==> config.mk <==
export PLATFORM = ihp-sg13g2
export DESIGN_NAME = id_stage_flat
export DESIGN_NICKNAME = d
export VERILOG_FILES = /design/src/rtl/id_stage_if.sv /design/src/rtl/id_stage.sv /design/src/flat_wrapper.sv
export SDC_FILE = /design/constraint.sdc
export NUM_CORES = 2
export LEC_CHECK = 0
export ABC_AREA = 1
export BUFFER_PORTS_ARGS = -buffer_cell sg13g2_buf_2
export CELL_PAD_IN_SITES_DETAIL_PLACEMENT = 1
export CELL_PAD_IN_SITES_GLOBAL_PLACEMENT = 1
export CORE_MARGIN = 20
export CORE_UTILIZATION = 25
export CTS_CLUSTER_DIAMETER = 120
export CTS_CLUSTER_SIZE = 8
export DETAILED_ROUTE_END_ITERATION = 12
export PLACE_DENSITY = 0.56
export SYNTH_ARGS = -nofsm -noshare
export SYNTH_HDL_FRONTEND = slang
export SYNTH_SLANG_ARGS = --single-unit
==> constraint.sdc <==
create_clock -name clk -period 1.5 [get_ports clk]
set_clock_uncertainty 0.05 [all_clocks]
set_input_delay 0.075 -clock clk [delete_from_list [all_inputs] [get_ports clk]]
set_output_delay 0.075 -clock clk [all_outputs]
set_load 0.02 [all_outputs]
==> src/rtl/id_stage_if.sv <==
// rtl/id_stage_if.sv - fetch/writeback/ID-EX signal bundle for the decode stage
interface id_stage_if #(
  parameter int XLEN = 32,
  parameter int NREG = 32
);
  localparam int RW = $clog2(NREG);

  // fetch side
  logic [XLEN-1:0] pc_ID;
  logic [31:0]     inst_ID;
  logic [2:0]      reg_mux_sel;
  // redirect controls from EX / CSR unit
  logic            pc_sel;
  logic            epc_taken;
  // writeback port into the register file
  logic            wb_en;
  logic [RW-1:0]   wb_rd;
  logic [XLEN-1:0] wb_data;
  // ID/EX pipeline register
  logic [XLEN-1:0] pc_EX;
  logic [XLEN-1:0] rs1_data_EX;
  logic [XLEN-1:0] rs2_data_EX;
  logic [XLEN-1:0] imm_EX;
  logic [RW-1:0]   rs1_EX;
  logic [RW-1:0]   rs2_EX;
  logic [RW-1:0]   rd_EX;
  logic [3:0]      alu_op_EX;
  logic [2:0]      funct3_EX;
  logic            reg_wr_EX;
  logic            mem_rd_EX;
  logic            mem_wr_EX;
  logic            br_en_EX;
  logic            jump_EX;
  logic            sel_A_EX;
  logic            sel_B_EX;
  logic            csr_rd_EX;
  logic            csr_wr_EX;
  logic            illegal_EX;
  logic [1:0]      wb_sel_EX;

  // surrounding pipeline: drives decode inputs, observes ID/EX outputs
  modport master (
    output pc_ID, inst_ID, pc_sel, epc_taken, wb_en, wb_rd, wb_data,
    input  reg_mux_sel, pc_EX, rs1_data_EX, rs2_data_EX, imm_EX,
           rs1_EX, rs2_EX, rd_EX, alu_op_EX, funct3_EX,
           reg_wr_EX, mem_rd_EX, mem_wr_EX, br_en_EX, jump_EX,
           sel_A_EX, sel_B_EX, csr_rd_EX, csr_wr_EX, illegal_EX, wb_sel_EX
  );

  // decode stage itself
  modport slave (
    input  pc_ID, inst_ID, pc_sel, epc_taken, wb_en, wb_rd, wb_data,
    output reg_mux_sel, pc_EX, rs1_data_EX, rs2_data_EX, imm_EX,
           rs1_EX, rs2_EX, rd_EX, alu_op_EX, funct3_EX,
           reg_wr_EX, mem_rd_EX, mem_wr_EX, br_en_EX, jump_EX,
           sel_A_EX, sel_B_EX, csr_rd_EX, csr_wr_EX, illegal_EX, wb_sel_EX
  );
endinterface

==> src/rtl/id_stage.sv <==
// rtl/id_stage.sv - RV32I+Zicsr decode, register file, load-use hazard, ID/EX register
module id_stage #(
  parameter int XLEN = 32,
  parameter int NREG = 32
) (
  input  logic         clk,
  input  logic         reset,
  id_stage_if.slave    bus
);
  localparam int RW = $clog2(NREG);

  localparam logic [6:0] OPC_R      = 7'b0110011;
  localparam logic [6:0] OPC_IALU   = 7'b0010011;
  localparam logic [6:0] OPC_LOAD   = 7'b0000011;
  localparam logic [6:0] OPC_STORE  = 7'b0100011;
  localparam logic [6:0] OPC_BRANCH = 7'b1100011;
  localparam logic [6:0] OPC_LUI    = 7'b0110111;
  localparam logic [6:0] OPC_AUIPC  = 7'b0010111;
  localparam logic [6:0] OPC_JAL    = 7'b1101111;
  localparam logic [6:0] OPC_JALR   = 7'b1100111;
  localparam logic [6:0] OPC_SYSTEM = 7'b1110011;

  localparam logic [2:0] MUX_NORMAL = 3'b001;
  localparam logic [2:0] MUX_FLUSH  = 3'b010;
  localparam logic [2:0] MUX_STALL  = 3'b100;

  typedef struct packed {
    logic [XLEN-1:0] pc;
    logic [XLEN-1:0] rs1_data;
    logic [XLEN-1:0] rs2_data;
    logic [XLEN-1:0] imm;
    logic [RW-1:0]   rs1;
    logic [RW-1:0]   rs2;
    logic [RW-1:0]   rd;
    logic [3:0]      alu_op;
    logic [2:0]      funct3;
    logic            reg_wr;
    logic            mem_rd;
    logic            mem_wr;
    logic            br_en;
    logic            jump;
    logic            sel_a;
    logic            sel_b;
    logic            csr_rd;
    logic            csr_wr;
    logic            illegal;
    logic [1:0]      wb_sel;
  } ex_t;

  logic [XLEN-1:0] r_regs [NREG];
  ex_t             r_ex;
  ex_t             w_dec;

  logic [31:0]     w_inst;
  logic [6:0]      w_opc;
  logic [2:0]      w_f3;
  logic [RW-1:0]   w_rd;
  logic [RW-1:0]   w_rs1;
  logic [RW-1:0]   w_rs2;
  logic [XLEN-1:0] w_imm_i;
  logic [XLEN-1:0] w_imm_s;
  logic [XLEN-1:0] w_imm_b;
  logic [XLEN-1:0] w_imm_u;
  logic [XLEN-1:0] w_imm_j;
  logic [XLEN-1:0] w_rs1_val;
  logic [XLEN-1:0] w_rs2_val;
  logic            w_use_rs1;
  logic            w_use_rs2;
  logic            w_wr_rd;
  logic            w_known;
  logic            w_flush;
  logic            w_hazard;

  assign w_inst = bus.inst_ID;
  assign w_opc  = w_inst[6:0];
  assign w_f3   = w_inst[14:12];
  assign w_rd   = w_inst[11:7];
  assign w_rs1  = w_inst[19:15];
  assign w_rs2  = w_inst[24:20];

  assign w_imm_i = {{(XLEN-12){w_inst[31]}}, w_inst[31:20]};
  assign w_imm_s = {{(XLEN-12){w_inst[31]}}, w_inst[31:25], w_inst[11:7]};
  assign w_imm_b = {{(XLEN-13){w_inst[31]}}, w_inst[31], w_inst[7], w_inst[30:25],
                    w_inst[11:8], 1'b0};
  assign w_imm_u = {{(XLEN-32){w_inst[31]}}, w_inst[31:12], 12'b0};
  assign w_imm_j = {{(XLEN-21){w_inst[31]}}, w_inst[31], w_inst[19:12], w_inst[20],
                    w_inst[30:21], 1'b0};

  // Register file reads: x0 is zero, a same-cycle writeback bypasses the array
  always_comb begin
    w_rs1_val = r_regs[w_rs1];
    w_rs2_val = r_regs[w_rs2];
    if (bus.wb_en && bus.wb_rd == w_rs1) w_rs1_val = bus.wb_data;
    if (bus.wb_en && bus.wb_rd == w_rs2) w_rs2_val = bus.wb_data;
    if (w_rs1 == '0) w_rs1_val = '0;
    if (w_rs2 == '0) w_rs2_val = '0;
  end

  // Register file write port; x0 is never written so it stays at its reset zero
  always_ff @(posedge clk or negedge reset) begin
    if (!reset) begin
      for (int i = 0; i < NREG; i++) r_regs[i] <= '0;
    end else if (bus.wb_en && bus.wb_rd != '0) begin
      r_regs[bus.wb_rd] <= bus.wb_data;
    end
  end

  // Instruction decode into the next ID/EX contents
  always_comb begin
    w_dec        = '0;
    w_use_rs1    = 1'b0;
    w_use_rs2    = 1'b0;
    w_wr_rd      = 1'b0;
    w_known      = 1'b1;
    w_dec.pc     = bus.pc_ID;
    w_dec.funct3 = w_f3;
    case (w_opc)
      OPC_R: begin
        w_use_rs1    = 1'b1;
        w_use_rs2    = 1'b1;
        w_wr_rd      = 1'b1;
        w_dec.alu_op = {w_inst[30], w_f3};
      end
      OPC_IALU: begin
        w_use_rs1    = 1'b1;
        w_wr_rd      = 1'b1;
        w_dec.sel_b  = 1'b1;
        w_dec.imm    = w_imm_i;
        // only shifts carry the arithmetic bit; elsewhere inst[30] is immediate data
        w_dec.alu_op = {(w_f3 == 3'b101) & w_inst[30], w_f3};
      end
      OPC_LOAD: begin
        w_use_rs1    = 1'b1;
        w_wr_rd      = 1'b1;
        w_dec.mem_rd = 1'b1;
        w_dec.sel_b  = 1'b1;
        w_dec.imm    = w_imm_i;
        w_dec.wb_sel = 2'b01;
      end
      OPC_STORE: begin
        w_use_rs1    = 1'b1;
        w_use_rs2    = 1'b1;
        w_dec.mem_wr = 1'b1;
        w_dec.sel_b  = 1'b1;
        w_dec.imm    = w_imm_s;
      end
      OPC_BRANCH: begin
        w_use_rs1    = 1'b1;
        w_use_rs2    = 1'b1;
        w_dec.br_en  = 1'b1;
        w_dec.sel_a  = 1'b1;
        w_dec.sel_b  = 1'b1;
        w_dec.imm    = w_imm_b;
      end
      OPC_LUI: begin
        // rs1 stays index 0 so operand A reads zero and the ALU passes the immediate
        w_wr_rd      = 1'b1;
        w_dec.sel_b  = 1'b1;
        w_dec.imm    = w_imm_u;
      end
      OPC_AUIPC: begin
        w_wr_rd      = 1'b1;
        w_dec.sel_a  = 1'b1;
        w_dec.sel_b  = 1'b1;
        w_dec.imm    = w_imm_u;
      end
      OPC_JAL: begin
        w_wr_rd      = 1'b1;
        w_dec.jump   = 1'b1;
        w_dec.sel_a  = 1'b1;
        w_dec.sel_b  = 1'b1;
        w_dec.imm    = w_imm_j;
        w_dec.wb_sel = 2'b10;
      end
      OPC_JALR: begin
        w_use_rs1    = 1'b1;
        w_wr_rd      = 1'b1;
        w_dec.jump   = 1'b1;
        w_dec.sel_b  = 1'b1;
        w_dec.imm    = w_imm_i;
        w_dec.wb_sel = 2'b10;
      end
      OPC_SYSTEM: begin
        w_dec.sel_b = 1'b1;
        w_dec.imm   = w_imm_i;
        if (w_f3 != 3'b000) begin
          w_wr_rd      = 1'b1;
          w_use_rs1    = ~w_f3[2];
          w_dec.rs1    = w_rs1;  // carries zimm for the immediate CSR forms
          w_dec.csr_rd = 1'b1;
          // csrrs/csrrc with rs1 field zero are pure reads
          w_dec.csr_wr = ~(w_f3[1] && w_rs1 == '0);
          w_dec.wb_sel = 2'b11;
        end
      end
      default: w_known = 1'b0;
    endcase
    if (w_use_rs1) begin
      w_dec.rs1      = w_rs1;
      w_dec.rs1_data = w_rs1_val;
    end
    if (w_use_rs2) begin
      w_dec.rs2      = w_rs2;
      w_dec.rs2_data = w_rs2_val;
    end
    if (w_wr_rd) begin
      w_dec.rd     = w_rd;
      w_dec.reg_wr = 1'b1;
    end
    if (!w_known) begin
      // all-zero word is the fetch-flush bubble, not an illegal instruction
      w_dec         = '0;
      w_dec.pc      = bus.pc_ID;
      w_dec.illegal = (w_inst != 32'h0);
    end
  end

  assign w_flush  = bus.pc_sel | bus.epc_taken;
  assign w_hazard = r_ex.mem_rd && (r_ex.rd != '0) &&
                    ((w_use_rs1 && w_rs1 == r_ex.rd) || (w_use_rs2 && w_rs2 == r_ex.rd));

  // Fetch control: flush outranks stall, reset forces flush
  always_comb begin
    bus.reg_mux_sel = MUX_NORMAL;
    if (!reset)        bus.reg_mux_sel = MUX_FLUSH;
    else if (w_flush)  bus.reg_mux_sel = MUX_FLUSH;
    else if (w_hazard) bus.reg_mux_sel = MUX_STALL;
  end

  // ID/EX pipeline register: bubble on flush or load-use stall
  always_ff @(posedge clk or negedge reset) begin
    if (!reset)                   r_ex <= '0;
    else if (w_flush || w_hazard) r_ex <= '0;
    else                          r_ex <= w_dec;
  end

  assign bus.pc_EX       = r_ex.pc;
  assign bus.rs1_data_EX = r_ex.rs1_data;
  assign bus.rs2_data_EX = r_ex.rs2_data;
  assign bus.imm_EX      = r_ex.imm;
  assign bus.rs1_EX      = r_ex.rs1;
  assign bus.rs2_EX      = r_ex.rs2;
  assign bus.rd_EX       = r_ex.rd;
  assign bus.alu_op_EX   = r_ex.alu_op;
  assign bus.funct3_EX   = r_ex.funct3;
  assign bus.reg_wr_EX   = r_ex.reg_wr;
  assign bus.mem_rd_EX   = r_ex.mem_rd;
  assign bus.mem_wr_EX   = r_ex.mem_wr;
  assign bus.br_en_EX    = r_ex.br_en;
  assign bus.jump_EX     = r_ex.jump;
  assign bus.sel_A_EX    = r_ex.sel_a;
  assign bus.sel_B_EX    = r_ex.sel_b;
  assign bus.csr_rd_EX   = r_ex.csr_rd;
  assign bus.csr_wr_EX   = r_ex.csr_wr;
  assign bus.illegal_EX  = r_ex.illegal;
  assign bus.wb_sel_EX   = r_ex.wb_sel;
endmodule

==> src/flat_wrapper.sv <==
// flat-port wrapper written by rule: the top's interface ports become plain ports
module id_stage_flat 
#(
  parameter int XLEN = 32,
  parameter int NREG = 32
)
  (clk, reset, bus_pc_ID, bus_inst_ID, bus_pc_sel, bus_epc_taken, bus_wb_en, bus_wb_rd, bus_wb_data, bus_reg_mux_sel, bus_pc_EX, bus_rs1_data_EX, bus_rs2_data_EX, bus_imm_EX, bus_rs1_EX, bus_rs2_EX, bus_rd_EX, bus_alu_op_EX, bus_funct3_EX, bus_reg_wr_EX, bus_mem_rd_EX, bus_mem_wr_EX, bus_br_en_EX, bus_jump_EX, bus_sel_A_EX, bus_sel_B_EX, bus_csr_rd_EX, bus_csr_wr_EX, bus_illegal_EX, bus_wb_sel_EX);
  id_stage_if #(.XLEN(XLEN), .NREG(NREG)) bus_i ();
  input  logic clk;
  input  logic reset;
  input wire logic [$bits(bus_i.pc_ID)-1:0] bus_pc_ID;
  input wire logic [$bits(bus_i.inst_ID)-1:0] bus_inst_ID;
  input wire logic [$bits(bus_i.pc_sel)-1:0] bus_pc_sel;
  input wire logic [$bits(bus_i.epc_taken)-1:0] bus_epc_taken;
  input wire logic [$bits(bus_i.wb_en)-1:0] bus_wb_en;
  input wire logic [$bits(bus_i.wb_rd)-1:0] bus_wb_rd;
  input wire logic [$bits(bus_i.wb_data)-1:0] bus_wb_data;
  output wire logic [$bits(bus_i.reg_mux_sel)-1:0] bus_reg_mux_sel;
  output wire logic [$bits(bus_i.pc_EX)-1:0] bus_pc_EX;
  output wire logic [$bits(bus_i.rs1_data_EX)-1:0] bus_rs1_data_EX;
  output wire logic [$bits(bus_i.rs2_data_EX)-1:0] bus_rs2_data_EX;
  output wire logic [$bits(bus_i.imm_EX)-1:0] bus_imm_EX;
  output wire logic [$bits(bus_i.rs1_EX)-1:0] bus_rs1_EX;
  output wire logic [$bits(bus_i.rs2_EX)-1:0] bus_rs2_EX;
  output wire logic [$bits(bus_i.rd_EX)-1:0] bus_rd_EX;
  output wire logic [$bits(bus_i.alu_op_EX)-1:0] bus_alu_op_EX;
  output wire logic [$bits(bus_i.funct3_EX)-1:0] bus_funct3_EX;
  output wire logic [$bits(bus_i.reg_wr_EX)-1:0] bus_reg_wr_EX;
  output wire logic [$bits(bus_i.mem_rd_EX)-1:0] bus_mem_rd_EX;
  output wire logic [$bits(bus_i.mem_wr_EX)-1:0] bus_mem_wr_EX;
  output wire logic [$bits(bus_i.br_en_EX)-1:0] bus_br_en_EX;
  output wire logic [$bits(bus_i.jump_EX)-1:0] bus_jump_EX;
  output wire logic [$bits(bus_i.sel_A_EX)-1:0] bus_sel_A_EX;
  output wire logic [$bits(bus_i.sel_B_EX)-1:0] bus_sel_B_EX;
  output wire logic [$bits(bus_i.csr_rd_EX)-1:0] bus_csr_rd_EX;
  output wire logic [$bits(bus_i.csr_wr_EX)-1:0] bus_csr_wr_EX;
  output wire logic [$bits(bus_i.illegal_EX)-1:0] bus_illegal_EX;
  output wire logic [$bits(bus_i.wb_sel_EX)-1:0] bus_wb_sel_EX;
  assign bus_i.pc_ID = bus_pc_ID;
  assign bus_i.inst_ID = bus_inst_ID;
  assign bus_i.pc_sel = bus_pc_sel;
  assign bus_i.epc_taken = bus_epc_taken;
  assign bus_i.wb_en = bus_wb_en;
  assign bus_i.wb_rd = bus_wb_rd;
  assign bus_i.wb_data = bus_wb_data;
  assign bus_reg_mux_sel = bus_i.reg_mux_sel;
  assign bus_pc_EX = bus_i.pc_EX;
  assign bus_rs1_data_EX = bus_i.rs1_data_EX;
  assign bus_rs2_data_EX = bus_i.rs2_data_EX;
  assign bus_imm_EX = bus_i.imm_EX;
  assign bus_rs1_EX = bus_i.rs1_EX;
  assign bus_rs2_EX = bus_i.rs2_EX;
  assign bus_rd_EX = bus_i.rd_EX;
  assign bus_alu_op_EX = bus_i.alu_op_EX;
  assign bus_funct3_EX = bus_i.funct3_EX;
  assign bus_reg_wr_EX = bus_i.reg_wr_EX;
  assign bus_mem_rd_EX = bus_i.mem_rd_EX;
  assign bus_mem_wr_EX = bus_i.mem_wr_EX;
  assign bus_br_en_EX = bus_i.br_en_EX;
  assign bus_jump_EX = bus_i.jump_EX;
  assign bus_sel_A_EX = bus_i.sel_A_EX;
  assign bus_sel_B_EX = bus_i.sel_B_EX;
  assign bus_csr_rd_EX = bus_i.csr_rd_EX;
  assign bus_csr_wr_EX = bus_i.csr_wr_EX;
  assign bus_illegal_EX = bus_i.illegal_EX;
  assign bus_wb_sel_EX = bus_i.wb_sel_EX;
  id_stage #(.XLEN(XLEN), .NREG(NREG)) u_core (.clk(clk), .reset(reset), .bus(bus_i));
endmodule
==> results by stage <==
Critical path:
- The end of the worst register-to-register path is u_core.bus.rs1_data_EX[1].
- For the worst setup path, the data required time is 1.77 ns.
- The sort of element at the start of the critical path is a primary input.
- Along the worst path, the maximum fanout reaches 6.
- The destination of the critical timing path is u_core.bus.sel_A_EX.
- The cell type of the slowest stage on the worst timing path is sg13g2_dlygate4sd3_1.
- The worst flop-to-flop path startpoint is u_core.bus.rd_EX[3].
- In this design, the stage delay of the slowest critical-path cell is 0.41 ns.
- The launch point of the worst path is bus_inst_ID[1].
- The kind of end point of the critical path is a flip-flop.
- Walking the worst path, the cells encountered are buf_2 -> dlygate4sd3_1 -> nand2_2 -> nor3_2 -> dlygate4sd3_1 -> nand3_1 -> inv_1 -> a21oi_1 -> dlygate4sd3_1 -> a21oi_1.
- The data arrival time of the critical path is 2.20 ns.
- The number of cells on the worst reg-to-reg path is 13.
- The flop-to-flop setup slack is -0.20 ns.
- The setup path with the least slack is of type in -> reg.
- By instance count, the cell type seen most on the critical path is sg13g2_dlygate4sd3_1.

Pwr:
- In this run the power density over the cells is 635 mW/mm².
- The static leakage power is 20500 nW.
- Summed over all nets, the switching power comes to 21.1 mW.
- The total power consumption of the routed design is 95.5 mW.
- IR analysis of the VDD net gives a maximum drop of 0.0350 V.
- The clock share of power is 32.8%.
- Combinational cells account for 14.0% of the total power.
- The portion of total power attributed to sequential cells is 53.2%.
- The internal cell power is 74.3 mW.
- In this run switching power makes up 22.1% of total power.

Timing:
- The final-report hold violation count is 0.
- The total of endpoints with negative setup slack in the final report is 305.
- The final hold slack is 0.0981 ns.
- The post-layout minimum cycle time is 1.93 ns.
- The remaining max-slew budget at the tightest pin is 81.9%.
- The minimum setup slack in the final design is -0.428 ns.
- After layout, the worst path uses 129% of the clock period.
- At the pin with the least slew margin, the transition time is 0.454 ns.
- Based on the critical path, the design can be clocked at up to 519 MHz.
- Setup repair after global routing could not meet its margin everywhere.
- The count of pins over their slew limit was 0.
- The max-fanout violation count is 2.

CTS:
- For the worst-skew pair, the clock arrives at the later sink with an insertion delay of 0.47 ns.
- The tree built by TritonCTS fans out to 1154 sinks.
- After clock tree synthesis, the clock-pin slew on the worst setup and hold paths is 0.03 ns.
- The total CTS buffers is 195.
- The clock passes through at most 4 buffers.
- TritonCTS built the clock tree.
- In this run the number of H-tree levels came out at 5.
- The buffer cell driving the clock tree root is sg13g2_buf_16.

Place:
- The count of input and output buffers is 270.
- After legalization and detailed placement, the total HPWL measured 366 mm.
- At the end of routability-driven placement, the weighted congestion stood at 0.513.

Synth:
- The post-synthesis average cell area is 14.0 µm².
- The biggest area contributor in the post-synthesis netlist is sg13g2_dfrbpq_1.
- The register bit total from synthesis is 1154.
- The total nets after synthesis is 8615.
- The cell area after synthesis is 0.119 mm².
- The count of yosys warnings during synthesis is 1.
- The fraction of synthesized cell area taken by the top area cell type is 47.4%.
- By area the synthesized netlist is led by sg13g2_dfrbpq_1, sg13g2_nand2_1, sg13g2_o21ai_1, sg13g2_a21oi_1, sg13g2_nand3_1.
- The cell count after synthesis came out at 8509.
- The sequential share of the synthesized area is 47.4%.
- The count of distinct cell types in the synthesized netlist is 32.

Finish:
- Fill cells in the final layout number 34400.
- The final net count is 10300.
- The fraction of final layout cells sized beyond drive strength 1 is 16.0%.
- The synthesis-to-layout area growth is 25.9%.
- The sequential cell area is 0.0565 mm².
- In the final layout, the multi-input gates occupy 0.0504 mm².

Floorplanning:
- The die covers 0.534 mm².
- The number of cell rows is 182.
- The die is 731 µm wide.
- For this configuration, the core starts out at a cell density of 25.1%.
- During tapcell insertion the tool placed 0 well taps.
- The floorplan step set the die height to 731 µm.
- The core box area is 0.475 mm².
- The number of ports placed on the die boundary is 271.

Routing:
- The post-route antenna net violation count is 0.
- Dividing the detail-routed via count by the number of cells gives 6.72.
- For this block, the via count after detailed routing is 69000.
- Dividing the detail-routed wire length by the instance count gives 45.1 µm.
- The DRC violation total after the first TritonRoute iteration is 4532.
- For this block, the routed nets add up to 463 mm of wire.
- The first detailed-routing pass ran for 5 iterations.
- For this run, design rule violations remaining after detail routing come to 0.

Hold path:
- The tightest min-delay check is of the in -> reg type.
- Along the worst hold path, the cell count comes to 7.

Run status:
- The final reports fail on max-fanout violations, negative setup slack.
- The flow ran to the end, but the final reports show violations.

GRT:
- The via count of the first global-routing pass was 69300.
- Entering global routing, the biggest net connects 17 pins.
- The initial antenna violation count is 18.
- In the global route stage, overall resource usage came out at 10.8%.
- The first global-routing pass estimated 637 mm of wire.
- The overall overflow remaining after global route is 0.

Job:
- Across the run, the number of max-cap violations was 0.
-- worst max-delay path: cells and delay by family --
family	cells	cell delay, ns
buffers and inverters	5	1.47
AOI/OAI and AO/OA	2	0.19
and+or+nand+nor	3	0.45
-- power groups by stage --
stage	clock [mW]	sequential, mW	combinational [mW]
after floorplan	0	50.2	7.68
after global placement	0	50.9	12.5
after detailed placement	0	51.0	12.8
after CTS	31.2	50.7	13.1
after global routing	32.5	51.2	14.7
final	31.3	50.8	13.3
-- synth_stat cells (all sizes together) --
| cell type | number |
|---|---|
| nand2 | 2228 |
| o21ai | 1386 |
| dfrbpq | 1154 |
| buf | 801 |
| a21oi | 774 |
| inv | 604 |
| nand3 | 497 |
| nand2b | 338 |
| nor2 | 289 |
| a22oi | 165 |
| nor3 | 113 |
| nor2b | 68 |
| nand4 | 31 |
| nand3b | 26 |
| nor4 | 10 |
| xor2 | 7 |
| xnor2 | 6 |
| a221oi | 4 |
| and2 | 4 |
| a21o | 2 |
| or2 | 2 |
-- routing by layer --
layer / wire length (µm) / track usage, % / vias up
Metal1: - / - / 32300
Metal2: 232000 / 25.5 / 34500
Metal3: 211000 / 18.0 / 2077
Metal4: 19100 / 0.379 / 42
Metal5: 372 / 0 / -
-- worst min-delay path by stage --
stage,end,from
2_1_floorplan,u_core.bus.alu_op_EX[3],bus_inst_ID[30]
3_3_place_gp,u_core.bus.pc_EX[29],bus_pc_ID[29]
3_5_place_dp,u_core.bus.pc_EX[25],bus_pc_ID[25]
4_1_cts,u_core.bus.rs2_data_EX[15],bus_inst_ID[5]
5_1_grt,u_core.bus.rs2_data_EX[15],bus_inst_ID[5]
6_report,u_core.bus.rs2_data_EX[15],bus_inst_ID[5]
-- sequential cells by signal, indices dropped and copies added, names as in the netlist --
name and flops:
u_core.bus.csr_wr_EX 1, u_core.bus.jump_EX 1, u_core.bus.br_en_EX 1, u_core.r_regs 992
u_core.bus.csr_rd_EX 1, u_core.bus.mem_wr_EX 1, u_core.bus.funct3_EX 3, u_core.bus.illegal_EX 1
u_core.bus.sel_A_EX 1, u_core.bus.rs1_EX 5, u_core.bus.imm_EX 32, u_core.bus.alu_op_EX 4
u_core.bus.sel_B_EX 1, u_core.bus.wb_sel_EX 2, u_core.bus.rs2_data_EX 32, u_core.bus.mem_rd_EX 1
u_core.bus.rd_EX 5, u_core.bus.reg_wr_EX 1, u_core.bus.pc_EX 32, u_core.bus.rs2_EX 5
u_core.bus.rs1_data_EX 32
-- what timing repair did --
action | in CTS | in global routing
endpoints found under the hold margin | 697 | 32
setup endpoints to repair | 43 | 185
pin swaps | 10 | 7
setup buffers | 18 | 15
gates resized for setup | 81 | 26
hold buffers | 155 | 11
-- area by class of cell --
cell class | instances | area share [%]
Timing Repair Buffer | 2336 | 20.2
Clock inverter | 5 | 0.0229
Sequential cell | 1154 | 37.6
Antenna cell | 6 | 0.0217
Inverter | 604 | 2.21
Multi-Input combinational cell | 5950 | 33.5
Clock buffer | 210 | 6.34
-- through the flow --
stage          setup WS [ns]  instance area (µm²)  TNS [ns]  utilization, %  instances
3_5_place_dp          -0.614               137000    -72.98            28.9       9862
6_report              -0.428               150000    -32.17            31.6      10300
3_3_place_gp          -0.521               137000    -40.86            28.9       9850
5_1_grt               -0.464               150000    -24.36            31.6      10300
2_1_floorplan          0.222               119000         0               -       8509
4_1_cts               -0.315               150000    -13.27            31.6      10200
-- cell families (layout without fill, tap and decap cells) --
family                 after synthesis  count (layout)  share of synthesized area, %
AND/OR/NAND/NOR                   3606            3606                          23.8
AO/OA/AOI/OAI                     2331            2331                          18.0
buffers and inverters             1405            3155                          10.7
flip-flops                        1154            1154                          47.4
XOR/XNOR                            13              13                         0.158
other                                0               6                             0
-- placed cells by master (no fill, tap or decap), types with 159 or more instances in the layout --
| cell type | synthesis | routed |
|---|---|---|
| sg13g2_a21oi_1 | 774 | 761 |
| sg13g2_a22oi_1 | 165 | 165 |
| sg13g2_buf_1 | 173 | 855 |
| sg13g2_buf_16 | 4 | 296 |
| sg13g2_buf_2 | 324 | 649 |
| sg13g2_buf_4 | 226 | 222 |
| sg13g2_buf_8 | 74 | 365 |
| sg13g2_dfrbpq_1 | 1154 | 1149 |
| sg13g2_dlygate4sd3_1 | 0 | 159 |
| sg13g2_inv_1 | 587 | 588 |
| sg13g2_nand2_1 | 2216 | 2212 |
| sg13g2_nand2b_1 | 338 | 338 |
| sg13g2_nand3_1 | 497 | 497 |
| sg13g2_nor2_1 | 281 | 272 |
| sg13g2_o21ai_1 | 1386 | 1386 |
Power figures use the tool's default switching activity.
